[src/rtl/display_scan_ctrl.sv]
// Eight-digit multiplexed seven-segment scanner with a one-deep write buffer.
// New display contents are only swapped in while idle or on a frame boundary.
module display_scan_ctrl #(
  parameter int DIV   = 100000,
  parameter int BLANK = 50
) (
  input  logic        clk,
  input  logic        rst_n,
  input  logic        en,
  input  logic [31:0] wr_data,
  input  logic [7:0]  wr_dp,
  input  logic [7:0]  wr_mask,
  input  logic        wr_valid,
  output logic        wr_ready,
  output logic [7:0]  anode,
  output logic [6:0]  seg,
  output logic        dp_n,
  output logic [2:0]  digit_idx,
  output logic        frame_done
);

  localparam int MAXC = (DIV > BLANK) ? DIV : BLANK;
  localparam int CW   = $clog2(MAXC + 1);

  localparam logic [CW-1:0] BLANK_LAST = CW'(BLANK - 1);
  localparam logic [CW-1:0] DIV_LAST   = CW'(DIV - 1);

  localparam logic [1:0] S_IDLE  = 2'd0;
  localparam logic [1:0] S_BLANK = 2'd1;
  localparam logic [1:0] S_DRIVE = 2'd2;

  typedef struct packed {
    logic [31:0] data;
    logic [7:0]  dp;
    logic [7:0]  mask;
  } disp_set_t;

  logic [1:0]    r_state;
  logic [CW-1:0] r_cnt;
  logic [2:0]    r_idx;
  disp_set_t     r_act;
  disp_set_t     r_pend;
  logic          r_wr_ready;
  logic [7:0]    r_anode;
  logic [6:0]    r_seg;
  logic          r_dp_n;
  logic          r_frame_done;

  logic [1:0]    w_nstate;
  logic [2:0]    w_nidx;
  logic          w_pend_full;
  logic          w_accept;
  logic          w_blank_done;
  logic          w_drive_done;
  logic          w_boundary;
  logic          w_swap;
  logic [3:0]    w_nib;
  logic [7:0]    w_drive_anode;

  function automatic logic [6:0] hexfont(input logic [3:0] h);
    case (h)
      4'h0: hexfont = 7'h40;
      4'h1: hexfont = 7'h79;
      4'h2: hexfont = 7'h24;
      4'h3: hexfont = 7'h30;
      4'h4: hexfont = 7'h19;
      4'h5: hexfont = 7'h12;
      4'h6: hexfont = 7'h02;
      4'h7: hexfont = 7'h78;
      4'h8: hexfont = 7'h00;
      4'h9: hexfont = 7'h10;
      4'hA: hexfont = 7'h08;
      4'hB: hexfont = 7'h03;
      4'hC: hexfont = 7'h46;
      4'hD: hexfont = 7'h21;
      4'hE: hexfont = 7'h06;
      4'hF: hexfont = 7'h0E;
    endcase
  endfunction

  assign w_pend_full  = ~r_wr_ready;
  assign w_accept     = wr_valid & r_wr_ready;
  assign w_blank_done = (r_state == S_BLANK) && (r_cnt == BLANK_LAST);
  assign w_drive_done = (r_state == S_DRIVE) && (r_cnt == DIV_LAST);
  assign w_boundary   = en && w_drive_done && (r_idx == 3'd7);
  // Accept and swap are mutually exclusive: accept needs an empty buffer, swap a full one.
  assign w_swap       = w_pend_full && ((r_state == S_IDLE) || w_boundary);

  always_comb begin
    w_nstate = r_state;
    w_nidx   = r_idx;
    if (!en) begin
      w_nstate = S_IDLE;
      w_nidx   = 3'd0;
    end else begin
      case (r_state)
        S_IDLE: begin
          w_nstate = S_BLANK;
          w_nidx   = 3'd0;
        end
        S_BLANK: if (w_blank_done) w_nstate = S_DRIVE;
        S_DRIVE: if (w_drive_done) begin
          w_nstate = S_BLANK;
          w_nidx   = r_idx + 3'd1;
        end
        default: begin
          w_nstate = S_IDLE;
          w_nidx   = 3'd0;
        end
      endcase
    end
  end

  // Active set never changes on the edge entering DRIVE, so r_act is safe to decode here.
  assign w_nib         = r_act.data[{w_nidx, 2'b00} +: 4];
  assign w_drive_anode = r_act.mask[w_nidx] ? ~(8'b1 << w_nidx) : 8'hFF;

  always_ff @(posedge clk or negedge rst_n) begin
    if (!rst_n) begin
      r_state <= S_IDLE;
      r_cnt   <= '0;
      r_idx   <= 3'd0;
    end else begin
      r_state <= w_nstate;
      r_idx   <= w_nidx;
      if ((w_nstate != r_state) || (r_state == S_IDLE)) r_cnt <= '0;
      else                                              r_cnt <= r_cnt + 1'b1;
    end
  end

  always_ff @(posedge clk or negedge rst_n) begin
    if (!rst_n) begin
      r_act      <= '0;
      r_pend     <= '0;
      r_wr_ready <= 1'b1;
    end else begin
      if (w_swap) begin
        r_act      <= r_pend;
        r_wr_ready <= 1'b1;
      end else if (w_accept) begin
        r_pend     <= '{data: wr_data, dp: wr_dp, mask: wr_mask};
        r_wr_ready <= 1'b0;
      end
    end
  end

  always_ff @(posedge clk or negedge rst_n) begin
    if (!rst_n) begin
      r_anode      <= 8'hFF;
      r_seg        <= 7'h7F;
      r_dp_n       <= 1'b1;
      r_frame_done <= 1'b0;
    end else begin
      r_frame_done <= w_boundary;
      if (w_nstate == S_DRIVE) begin
        r_anode <= w_drive_anode;
        r_seg   <= hexfont(w_nib);
        r_dp_n  <= ~r_act.dp[w_nidx];
      end else begin
        r_anode <= 8'hFF;
        r_seg   <= 7'h7F;
        r_dp_n  <= 1'b1;
      end
    end
  end

  assign wr_ready   = r_wr_ready;
  assign anode      = r_anode;
  assign seg        = r_seg;
  assign dp_n       = r_dp_n;
  assign digit_idx  = r_idx;
  assign frame_done = r_frame_done;

endmodule
[config.mk]
export PLATFORM = asap7
export DESIGN_NAME = display_scan_ctrl
export DESIGN_NICKNAME = d
export VERILOG_FILES = /design/src/rtl/display_scan_ctrl.sv
export SDC_FILE = /design/constraint.sdc
export NUM_CORES = 1
export LEC_CHECK = 0
export ABC_AREA = 1
export BUFFER_PORTS_ARGS = -buffer_cell BUFx4_ASAP7_75t_R
export CAP_MARGIN = 20
export CELL_PAD_IN_SITES_DETAIL_PLACEMENT = 1
export CELL_PAD_IN_SITES_GLOBAL_PLACEMENT = 1
export CORE_MARGIN = 1
export CORE_UTILIZATION = 53
export CORNER = TC
export CTS_CLUSTER_DIAMETER = 5
export CTS_CLUSTER_SIZE = 25
export DETAILED_ROUTE_END_ITERATION = 12
export HOLD_SLACK_MARGIN = 6.0
export PLACE_DENSITY_LB_ADDON = 0.1
export SLEW_MARGIN = 30
export SYNTH_ARGS = -nofsm -noshare
export SYNTH_HDL_FRONTEND = slang
export SYNTH_SLANG_ARGS = --single-unit
[constraint.sdc]
# times in ps, capacitances in fF
create_clock -name clk -period 1010 [get_ports clk]
set_input_delay 202 -clock clk [delete_from_list [all_inputs] [get_ports clk]]
set_output_delay 202 -clock clk [all_outputs]
set_load 0.5 [all_outputs]
[Word level (Yosys, flattened, before mapping)]
Memory sizes are Yosys's and may differ from the RTL's.
Index checks and enable logic that the tools add are counted.
Operators by class
  add/subtract/negate cells: 2
  multiplexer cells: 18
  reductions and logical operators: 10
  bitwise operators: 5
  shifts and indexed selects: 2
  equal/unequal tests: 7
  order comparisons: 1
Operator list (number)
  32-bit by 6-bit variable part select with 4-bit output: 1
  17-bit by 1-bit adder with 17-bit output, second input constant: 1
  17-bit == test, second input constant: 1
  17-bit by 6-bit == test with 1-bit output, second input constant: 1
  17-bit two-way mux: 1
  8-bit two-way mux: 2
  8-bit inverter: 1
  1-bit by 3-bit << shifter with 8-bit output, first input constant: 1
  7-bit two-way mux: 1
  1-bit binary-select mux with 3-bit select: 2
  2-bit two-way mux: 3
  3-bit two-way mux: 2
  2-bit case mux with 3 select lines: 1
  3-bit case mux with 2 select lines: 1
  1-bit logical AND: 5
  1-bit two-way mux: 5
  2-bit == test, second input constant: 2
  3-bit by 4-bit less-than comparator with 1-bit output, second input constant: 1
  3-bit by 1-bit adder with 3-bit output, second input constant: 1
  3-bit == test, second input constant: 1
  1-bit inverter: 3
  2-bit by 1-bit == test with 1-bit output, second input constant: 1
  2-bit zero test: 1
  1-bit logical OR: 2
  4 further kinds: 4
Storage, ports and cells
  bits in registers: 136
  memories: 1
  input port bits: 52
  ROM bits: 112
  output and inout port bits: 21
  word-level logic and storage cells: 60
Memory list
  (no name shown): depth 16, width 7, read ports 1, clocked after memory_dff 0, wr ports 0, line 61  | case (h)

[Logic depth before layout (Yosys ltp)]
Gate-level depths: netlist (run 1).
  word-level depth: 9
  mapped depth: 17
  gate-level depth less buffers: 16

[Worst setup path after synthesis (run 1)]
OpenSTA, ideal clock, no wires.
  path type: in2reg
  start: input en
  end: register r_seg[6], in the netlist seg[6]
  stages: 12
  required time: 985.5 ps
  data arrival time: 458.0 ps
  slack: 527.5 ps
  cells stage by stage: OA21x2 INVx4 AOI21x1 BUFx6f NAND2x1 AOI21x1 OAI21x1 NAND2x2 NAND2x1 AOI21x1 INVx1 OAI21x1
Between the ends
  cells in the longest elaborated chain, start to end: 4
  elaborated cells on any way between the ends: 6
  classes of those cells: eq/ne (1); shift (1); mux (3); memory (1)
Ends and longest elaborated chain
  start: declaration: line 9  | input logic en,
  3-bit two-way mux: line 92  | if (!en) begin
  32-bit by 6-bit variable part select with 4-bit output: line 115  | assign w_nib = r_act.data[{w_nidx, 2'b00} +: 4];
  memory read 16 x 7 bit
  7-bit two-way mux (*): line 155  | if (w_nstate == S_DRIVE) begin
  end signal: assignment: line 157  | r_seg <= hexfont(w_nib);
  end: declaration: line 45  | logic [6:0] r_seg;
Every way passes the cells marked *; elsewhere a longest branch is shown, timed or not.
A chain may end at the register's enable or synchronous reset.

[Worst setup path in the final report (run 1)]
  start: register r_cnt[12]
  end: register r_act[24] in the netlist's numbering
Between the ends
  cells in the longest elaborated chain, start to end: 6
Ends and longest elaborated chain
  start: declaration: line 39  | logic [CW-1:0] r_cnt;
  start signal: assignment: line 127  | else r_cnt <= r_cnt + 1'b1;
  17-bit == test: line 84  | assign w_drive_done = (r_state == S_DRIVE) && (r_cnt == DIV_LAST);
  1-bit logical AND: line 84
  1-bit logical AND (2 in series): line 85  | assign w_boundary = en && w_drive_done && (r_idx == 3'd7);
  net w_boundary: line 55  | logic w_boundary;
  1-bit logical OR: line 87  | assign w_swap = w_pend_full && ((r_state == S_IDLE) || w_boundary);
  1-bit logical AND: line 87
  end signal: assignment: line 138  | r_act <= r_pend;
  end: declaration: line 41  | disp_set_t r_act;
The timed path passes the listed nets, and every way through them passes these cells.

==> results.toml, run 1 <==
[status]
status = "finished, final reports clean"

[yosys]
avgSynthCellArea_um2 = 0.148
yosysWarningCount = 1
ys_seq_elements = 136
yosysSeqAreaShare_pct = 50.8
synthXorXnorAreaFrac_pct = 0.474
syn_area_um2 = 101
synth-compound-area-share_pct = 21.9
synthAdderAreaFrac_pct = 0
synth_comb_area_leader = "compound AO/OA/AOI/OAI gates"
syn_inst = 687
ys_types = 33
yosys.area_share.simple_pct = 20.2

[clock_tree]
clk_pin_slew_ps = 16
cts_root_buf = "BUFx4"
cts_max_level = 4
cts_buffers = 17
postCtsHoldBufs = 0
max-clock-path-buffers = 2
cts_setup_buffers = 0
clk_latency_ps = 85
cts_resized = 0
cts.sinks = 136
cts_tree = "built"

[routing]
postRouteWirelength_um = 1880
vias = 6487
drc = 0
routedWlPerCell_um = 1.88
viasPerCell = 6.47
drtAntennaViolNets = 0
initialDrtViolationCount = 186
first_pass_iters = 3

[global_route]
grt_pass1_wl_um = 3140
m2_usage_pct = 21.9
grt_max_degree = 98
gr-total-overflow = 0
grt_util_m4_pct = 2.48
grtUsagem3_pct = 20.3
grtUsageTotal_pct = 9.70
grt_busiest_layer = "M2"
grt_pass1_vias = 6466

[timing]
hold_viol_final = 0
post-route-min-period_ps = 605
worst_slack_ps = 405
slew_headroom_pct = 40.0
fin_crit_sh_pct = 59.9
grt_setup_unrepaired = "no"
tns_ps = 0
fin_skew_ps = 6.44
slew_viol_final = 0
max_freq_mhz = 1650
finalSetupViolCount = 0
worst_pin_slew_ps = 192

[cells_and_area]
antennaDiodeCount = 0
multi_input_area_um2 = 43.2
layout.nets = 941
fillers = 1379
areaGrowthSynthToFinish_pct = 19.7
regArea_um2 = 51.6
drive_gt1_share_pct = 22.8

[run]
cap_violations = 0

[setup_path]
worstPathArrival_ps = 680
cp_slowest_stage_delay_ps = 86
rr_worst_depth = 12
end_kind = "flip-flop"
cp_max_fo = 51
startpoint_type = "flip-flop"
worst-path-buf-inv = 2
required_ps = 1085
path_class = "reg -> reg"
cp_top_family = "simple AND/OR/NAND/NOR gates"
path_depth = 12
cp_slowest_cell = "BUFx3"
worstPathCellList = "NAND2x1 -> NOR2x1 -> NAND2x1 -> NOR3x1 -> AND4x1 -> AND2x2 -> AO21x1 -> AND2x2 -> INVx2 -> BUFx3 -> NOR2x1 -> AO21x1"

[floorplan]
initial_core_util_pct = 54.6
die_w_um = 15.8
rows = 50
die_y_um = 15.8
die_area_um2 = 251
num_io_pins = 73
core_um2 = 186

[place]
dp_slack_ps = 404
gp_congestion = 0.563
dp_hpwl_um = 1400
placement.io_buffers = 72

[power]
vdd_drop_max_mv = 1.51
swShare_pct = 35.8
p_seq_share_pct = 43.1
p_per_area_nw_per_um2 = 5400
p_switching_w = 0.000235
clkPwrFrac_pct = 22.9
pwr-share-comb_pct = 33.9
power_w = 0.000656
intPower_w = 0.000421
p_leak_nw = 83.4

[hold_path]
hold_depth = 1
min_path_type = "reg -> reg"
sequential cells by signal, indices dropped and copies added, names as in the netlist:
signal and flops:
wr_ready 1, seg 7, r_act 48, r_state 2, r_pend 48, dp_n 1, frame_done 1, r_cnt 17
digit_idx 3, anode 8
path summary, 6_finish.rpt:
check                                start         end  slack (ps)
worst max-delay path             r_cnt[12]   r_act[24]         405
worst min-delay path            r_pend[27]   r_act[27]          54
worst max register to register   r_cnt[12]   r_act[24]         405
worst min register to register  r_pend[27]   r_act[27]          54
max in group asynchronous            rst_n    anode[5]         709
min in group asynchronous            rst_n  r_pend[41]         125
layout by cell type, fill, tap and decap left out, types with 7 or more instances in the layout:
master,n
AOI21x1,35
INVx1,80
OA21x2,59
BUFx10,17
NAND2x1,94
INVx4,7
TIEHIx1,136
AO21x1,60
DFFASRHQNx1,136
BUFx4,73
OAI21x1,49
NOR2x1,69
NOR3x1,7
AND2x2,11
AND4x1,8
worst register-to-register path, stage by stage (launching register included):
cell	delay, ps
DFFASRHQNx1	80
NAND2x1	23
NOR2x1	27
NAND2x1	25
NOR3x1	27
AND4x1	27
AND2x2	22
AO21x1	68
AND2x2	57
INVx2	59
BUFx3	87
NOR2x1	65
AO21x1	29
routing by layer:
metal | vias up | routed length, um
M1 | 2478 | -
M7 | - | 0
M6 | 0 | 0
M5 | 0 | 52
M2 | 3674 | 690
M3 | 280 | 1010
M4 | 55 | 132
metrics by stage:
stage                     util, %  instances  hold slack [ps]  cell area (um^2)
after global routing         65.3       1002             56.0               121
final                        65.3       1002             54.3               121
after floorplan                 -        822             56.8               107
after CTS                    65.0       1000             54.8               121
after detailed placement     62.3        968             58.2               116
after global placement       62.1        966             58.1               115
logic make-up after synthesis:
logic type      Yosys count
xor+xnor                  3
other cells               1
simple gates            215
flops                   136
buf+inv                 121
compound gates          211
final cells by class:
| class | instances | share of cell area (%) |
|---|---|---|
| clock buffer | 19 | 3.08 |
| sequential | 136 | 42.4 |
| clock inverter | 13 | 1.12 |
| tap | 100 | 2.40 |
| timing repair buffer | 79 | 7.08 |
| inverter | 90 | 3.44 |
| multi-input combinational | 429 | 35.5 |
| tie | 136 | 4.90 |
power by group through the flow:
stage                     Combinational (W)  Sequential, W  Clock, W
final                              0.000222       0.000283  0.000150
after global routing               0.000235       0.000287  0.000158
after CTS                          0.000222       0.000283  0.000152
after detailed placement           0.000221       0.000286         0
after global placement             0.000214       0.000285         0
after floorplan                    0.000200       0.000276         0
cells in the mapped netlist:
master	count	area share, %
INVx1	81	3.5
AND5x1	1	0.11
BUFx2	25	1.8
NAND3x2	1	0.29
BUFx3	2	0.17
AO22x1	1	0.13
AND3x1	4	0.34
DFFASRHQNx1	136	51
AND4x1	8	0.80
INVx4	3	0.26
NOR2x2	3	0.43
OAI22x1	5	0.72
NOR2x1	69	5.9
AO21x1	60	5.2
TIEHIx1	1	0.043
NAND3x1	4	0.63
BUFx4f	1	0.11
NOR3x1	7	1.1
INVx3	1	0.072
INVx2	5	0.29
OR2x2	1	0.086
AOI22x1	1	0.14
XOR2x2	3	0.47
NAND2x2	6	0.86
OR3x1	5	0.43
NAND2x1	94	8.1
OR4x1	1	0.10
OA211x2	1	0.11
BUFx6f	3	0.43
AOI21x1	35	4.0
OA21x2	59	5.9
AND2x2	11	0.95
OAI21x1	49	5.6
Power figures use the tool's default switching activity.
==> run 2, diff against run 1 <==
ABC_AREA = 0   (was 1)
CORE_UTILIZATION = 49   (was 53)
clock period = 597 ps   (was 1010 ps; I/O delays follow)
==> run 2 against run 1 <==
Net effect: sequential cell count is the same; die area grew 4.5%; largest power group unchanged; critical endpoint is now seg[3]; synthesized cell count shrank 10%; sequential share of layout area grew 1.1 points; via count shrank 0.72%; cell count shrank 7.1%; clock-buffer cell count grew 2; largest cell class unchanged; global-route usage shrank 0.41 points; sequential power grew 22%; critical path depth shrank 2; highest routed layer unchanged; first-iteration DRC count grew 12%; core utilization shrank 5.8 points.
==> results.toml, run 2 <==
[status]
status = "finished, final reports clean"

[place]
dp.cells = 899
gp_congestion = 0.584
placement.io_buffers = 72
postPlaceCellArea_um2 = 113
dp_hpwl_um = 1410

[global_route]
grtUsagem3_pct = 18.6
gr-total-overflow = 0
grt_pass1_vias = 6267
grtUsageTotal_pct = 9.29
grt_max_degree = 73
m2_usage_pct = 21.9
grt_busiest_layer = "M2"
grt_util_m4_pct = 2.36
grt_pass1_wl_um = 3160

[setup_path]
cp_slowest_stage_delay_ps = 90
end_kind = "flip-flop"
crit_start = "r_cnt[0]"
cp_slowest_cell = "OR5x1"
cpMostUsedCell = "AO21x1"
cp_max_fo = 14
cp_top_family = "simple AND/OR/NAND/NOR gates"
startpoint_type = "flip-flop"
r2r_start = "r_cnt[0]"
required_ps = 660
worstPathCellList = "OR5x1 -> OR4x2 -> OA31x2 -> OR3x1 -> INVx3 -> AO211x2 -> AO21x1 -> AND5x1 -> AO21x1 -> OA21x2"
worstPathArrival_ps = 604
worst-path-buf-inv = 1
path_class = "reg -> reg"

[power]
p_leak_nw = 81.3
p_per_area_nw_per_um2 = 6520
power_w = 0.000772
vdd_drop_max_mv = 2.16

[yosys]
yosysSeqAreaShare_pct = 52.2
synth_top_area_cell = "DFFASRHQNx1"
syn_inst = 616
synth_ff_type = "DFFASRHQNx1"
yosys-top-cells-count = "DFFASRHQNx1, AND2x2, AO21x1, AOI21x1, NOR2x1"
synth_top_area_share_pct = 52.2
syn_area_um2 = 98.7
ys_seq_elements = 136
avgSynthCellArea_um2 = 0.160
yosysWarningCount = 1
async_reset_ff_share_pct = 100
yosysMostFrequentCell = "DFFASRHQNx1"
netlist_top_cells_area = "DFFASRHQNx1, AOI21x1, AND2x2"
ys_types = 42

[clock_tree]
max-clock-path-buffers = 2
cts.sinks = 136
cts_resized = 0
clk_pin_slew_ps = 16
cts_tree = "built"
postCtsHoldBufs = 0
cts_setup_buffers = 0
cts_root_buf = "BUFx4"
cts_max_level = 4
clk_latency_ps = 84
cts_buffers = 17

[timing]
worst_pin_slew_ps = 227
fin_skew_ps = 5.97
timing.hold.ws_ps = 52.2
slew_viol_final = 0
slew_headroom_pct = 29.2
grt_setup_unrepaired = "no"
finalSetupViolCount = 0
fin_crit_sh_pct = 90.7
tns_ps = 0
post-route-min-period_ps = 541
hold_viol_final = 0
max_freq_mhz = 1850

[cells_and_area]
reg_top3 = "r_act: 48 flops, r_pend: 48 flops, r_cnt: 17 flops"
areaGrowthSynthToFinish_pct = 19.9
antennaDiodeCount = 0
fillers = 1335
final_cell_mix = "DFFASRHQNx1, TIEHIx1, BUFx4, AND2x2, AO21x1"
finalNonFillerCells = 931
drive_gt1_share_pct = 27.4
postLayoutCellArea_um2 = 118
layout.nets = 866

[routing]
m3_length_um = 972
routedWlPerCell_um = 2.07
drtAntennaViolNets = 0
viasPerCell = 6.92
m4RoutedLength_um = 127
drc = 0
postRouteWirelength_um = 1930
first_pass_iters = 4
routedLengthm2_um = 763
vias = 6440
initialDrtViolationCount = 209

[floorplan]
die_y_um = 16.2
num_io_pins = 73
rows = 52
die_w_um = 16.2
initial_core_util_pct = 49.7
die_area_um2 = 262
core_um2 = 199

[run]
cap_violations = 0

[hold_path]
min_path_type = "in -> reg"
hp-start = "wr_valid"
-- run 2: cell types whose count changed after synthesis, moves of 19 or more --
cell	change
AND3x1	+34
INVx1	-50
AND2x2	+49
NOR2x1	-19
NAND2x1	-75
OA21x2	-44
OAI21x1	-37
-- run 2: final timing paths --
check                             end  slack (ps)  cells past startpoint
max                            seg[3]          56                     10
min                          wr_ready          52                      2
max reg2reg                    seg[3]          56                     10
min reg2reg                  r_act[3]          58                      1
max in group asynchronous  r_pend[27]         412                      2
min in group asynchronous   r_act[11]          65                      1
-- run 2: per-stage QoR --
stage          utilization [%]  worst slack (ps)
3_5_place_dp              56.8              64.3
6_report                  59.6              55.8
4_1_cts                   59.6              59.3
5_1_grt                   59.6              41.5
2_1_floorplan                -               140
3_3_place_gp              56.8              75.5
-- run 2: cell type report --
type                            instances  area (um^2)  share of cell area (%)
Tie cell                              136         5.95                    5.03
Clock buffer                           21         4.02                    3.40
Inverter                               34         1.59                    1.34
Sequential cell                       136         51.6                    43.6
Tap cell                              104         3.03                    2.56
Multi-Input combinational cell        409         42.5                    36.0
Clock inverter                         11         1.46                    1.23
Timing Repair Buffer                   80         8.16                    6.90
-- run 2: logic make-up after synthesis --
logic type      synth area share, %
flops                          52.2
other cells                  0.0443
simple gates                   21.5
xor+xnor                      0.650
buf+inv                        4.64
compound gates                 20.8
fa+ha+maj                     0.133
-- run 2: power by group --
| part | switching [W] | internal, W |
|---|---|---|
| Combinational | 0.0000795 | 0.0000834 |
| Sequential | 0.0000456 | 0.000299 |
| Clock | 0.000116 | 0.000148 |
-- run 2: metal layers --
metal	share of wire (%)	vias up
M7	0	-
M6	0	0
M5	3.4	0
M4	6.6	61
M3	50	283
M2	40	3705
M1	-	2391
-- run 2: worst reg2reg max path, delay by kind of cell (launching register included) --
family / cells / stage delay, ps
AOI/OAI and AO/OA: 5 / 145
buffers and inverters: 1 / 40
DFF: 1 / 79
and+or+nand+nor: 4 / 259
==> run 3, diff against run 2 <==
CELL_PAD_IN_SITES_DETAIL_PLACEMENT = not set   (was 1)
CELL_PAD_IN_SITES_GLOBAL_PLACEMENT = not set   (was 1)
CORE_UTILIZATION = 56   (was 49)
PLACE_DENSITY = 0.86   (was not set)
PLACE_DENSITY_LB_ADDON = not set   (was 0.1)
==> run 3 against run 2 <==
Net effect: cell count is 0.75% lower; cell area grew 0.25%; worst hold slack got worse by 11 ps; critical path depth stayed put; non-clock buffer count up 1; combinational power about the same; clock skew down 0.43 ps; clock-buffer cell count down 3; power is 0.51% lower; worst setup slack improved by 3.8 ps; critical endpoint unchanged; core utilization grew 9.6 points.
==> results.toml, run 3 (same netlist as run 2, synthesis figures left out) <==
[status]
status = "finished, final reports clean"

[cells_and_area]
reg_top3 = "r_act: 48 flops, r_pend: 48 flops, r_cnt: 17 flops"
fillers = 821
layout.nets = 867
areaGrowthSynthToFinish_pct = 20.1
final_cell_mix = "DFFASRHQNx1, TIEHIx1, BUFx4, AND2x2, AO21x1"
multi_input_area_um2 = 42.5
drive_gt1_share_pct = 27.5
regArea_um2 = 51.6
postLayoutCellArea_um2 = 119
fin_util_pct = 69.2
antennaDiodeCount = 0

[clock_tree]
clk_pin_slew_ps = 16
postCtsHoldBufs = 0
cts_setup_buffers = 0
cts_max_level = 4
cts_tree = "built"
cts_buffers = 17
max-clock-path-buffers = 2
clk_latency_ps = 84
cts.sinks = 136
cts_root_buf = "BUFx4"
cts_resized = 0

[power]
intPower_w = 0.000520
swShare_pct = 32.3
p_leak_nw = 82.2
pwr-share-comb_pct = 21.3
p_seq_share_pct = 44.9
vdd_drop_max_mv = 2.84
p_per_area_nw_per_um2 = 6470
clkPwrFrac_pct = 33.8
p_switching_w = 0.000248

[setup_path]
reg2reg_to = "seg[3]"
r2r_start = "r_cnt[9]"
path_class = "reg -> reg"
crit_start = "r_cnt[9]"
required_ps = 661
cp_max_fo = 17
reg2reg_slack_ps = 60
worstPathArrival_ps = 602
endpoint = "seg[3]"
rr_worst_depth = 10
startpoint_type = "flip-flop"
end_kind = "flip-flop"

[global_route]
grt_pass1_wl_um = 2960
grt_pass1_vias = 6149
grt_max_degree = 84
grt_busiest_layer = "M2"
grtUsageTotal_pct = 9.72
grt_util_m4_pct = 2.95
grtUsagem3_pct = 19.4
gr-total-overflow = 0
m2_usage_pct = 23.1

[routing]
postRouteWirelength_um = 1770
viasPerCell = 6.94
drtAntennaViolNets = 0
drc = 0
routedWlPerCell_um = 1.91
first_pass_iters = 4
initialDrtViolationCount = 145
vias = 6417

[place]
dp_hpwl_um = 1300
placement.io_buffers = 72
gp_congestion = 0.552
postPlaceCellArea_um2 = 113

[timing]
tns_ps = 0
grt_setup_unrepaired = "no"
max_freq_mhz = 1860
fin_skew_ps = 5.54
finalSetupViolCount = 0
post-route-min-period_ps = 537
slew_viol_final = 0
worst_pin_slew_ps = 181
slew_headroom_pct = 43.3
fin_crit_sh_pct = 90.0
hold_viol_final = 0

[floorplan]
rows = 48
die_y_um = 15.3
die_w_um = 15.3
initial_core_util_pct = 57.6
core_um2 = 171
num_io_pins = 73
die_area_um2 = 233

[hold_path]
min_path_type = "in -> async"

[run]
cap_violations = 0
-- run 3: area by class of cell --
class,instances,share of cell area (%)
inverters,34,1.34
clock buffers,18,2.99
flip-flops and latches,136,43.5
tie cells,136,5.02
well taps,96,2.36
clock inverters,14,1.56
repair buffers,81,7.40
multi-input cells,409,35.9
-- run 3: how the worst min path moves through the flow --
stage                    from         end
floorplan           r_act[10]   r_act[10]
global placement     r_act[0]    r_act[0]
detailed placement   r_act[5]    r_act[5]
CTS                  wr_valid    wr_ready
global route            rst_n  r_pend[12]
finish                  rst_n  r_pend[12]
-- run 3: power groups by stage --
stage,sequential (W),combinational [W],clock [W]
3_3_place_gp,0.000349,0.000156,0
6_report,0.000345,0.000163,0.000259
4_1_cts,0.000345,0.000161,0.000260
2_1_floorplan,0.000340,0.000137,0
5_1_grt,0.000348,0.000172,0.000269
3_5_place_dp,0.000350,0.000161,0
-- run 3: metrics by stage --
stage | power [W] | setup WS, ps | cells | hold WS [ps]
floorplan | 0.000477 | 140 | 751 | 55.1
global placement | 0.000505 | 87.7 | 890 | 57.8
detailed placement | 0.000510 | 74.5 | 890 | 57.7
CTS | 0.000767 | 67.8 | 922 | 49.9
global route | 0.000789 | 48.7 | 924 | 38.3
finish | 0.000768 | 59.5 | 924 | 40.9
-- run 3: worst max-delay path, cell delays in order, from the launching register on --
cell and delay, ps:
DFFASRHQNx1 78, OR2x2 35, OR5x1 86, OA31x2 57, NAND2x1 49, BUFx3 47, AOI211x1 35, OAI21x1 36
AND5x1 49, AO21x1 19, OA21x2 21
-- run 3: layer usage --
layer,wire (um),share of wire (%),vias to the layer above
M7,0,0,-
M1,-,-,2393
M5,48,2.7,0
M6,0,0,0
M2,633,36,3540
M3,904,51,434
M4,181,10,50
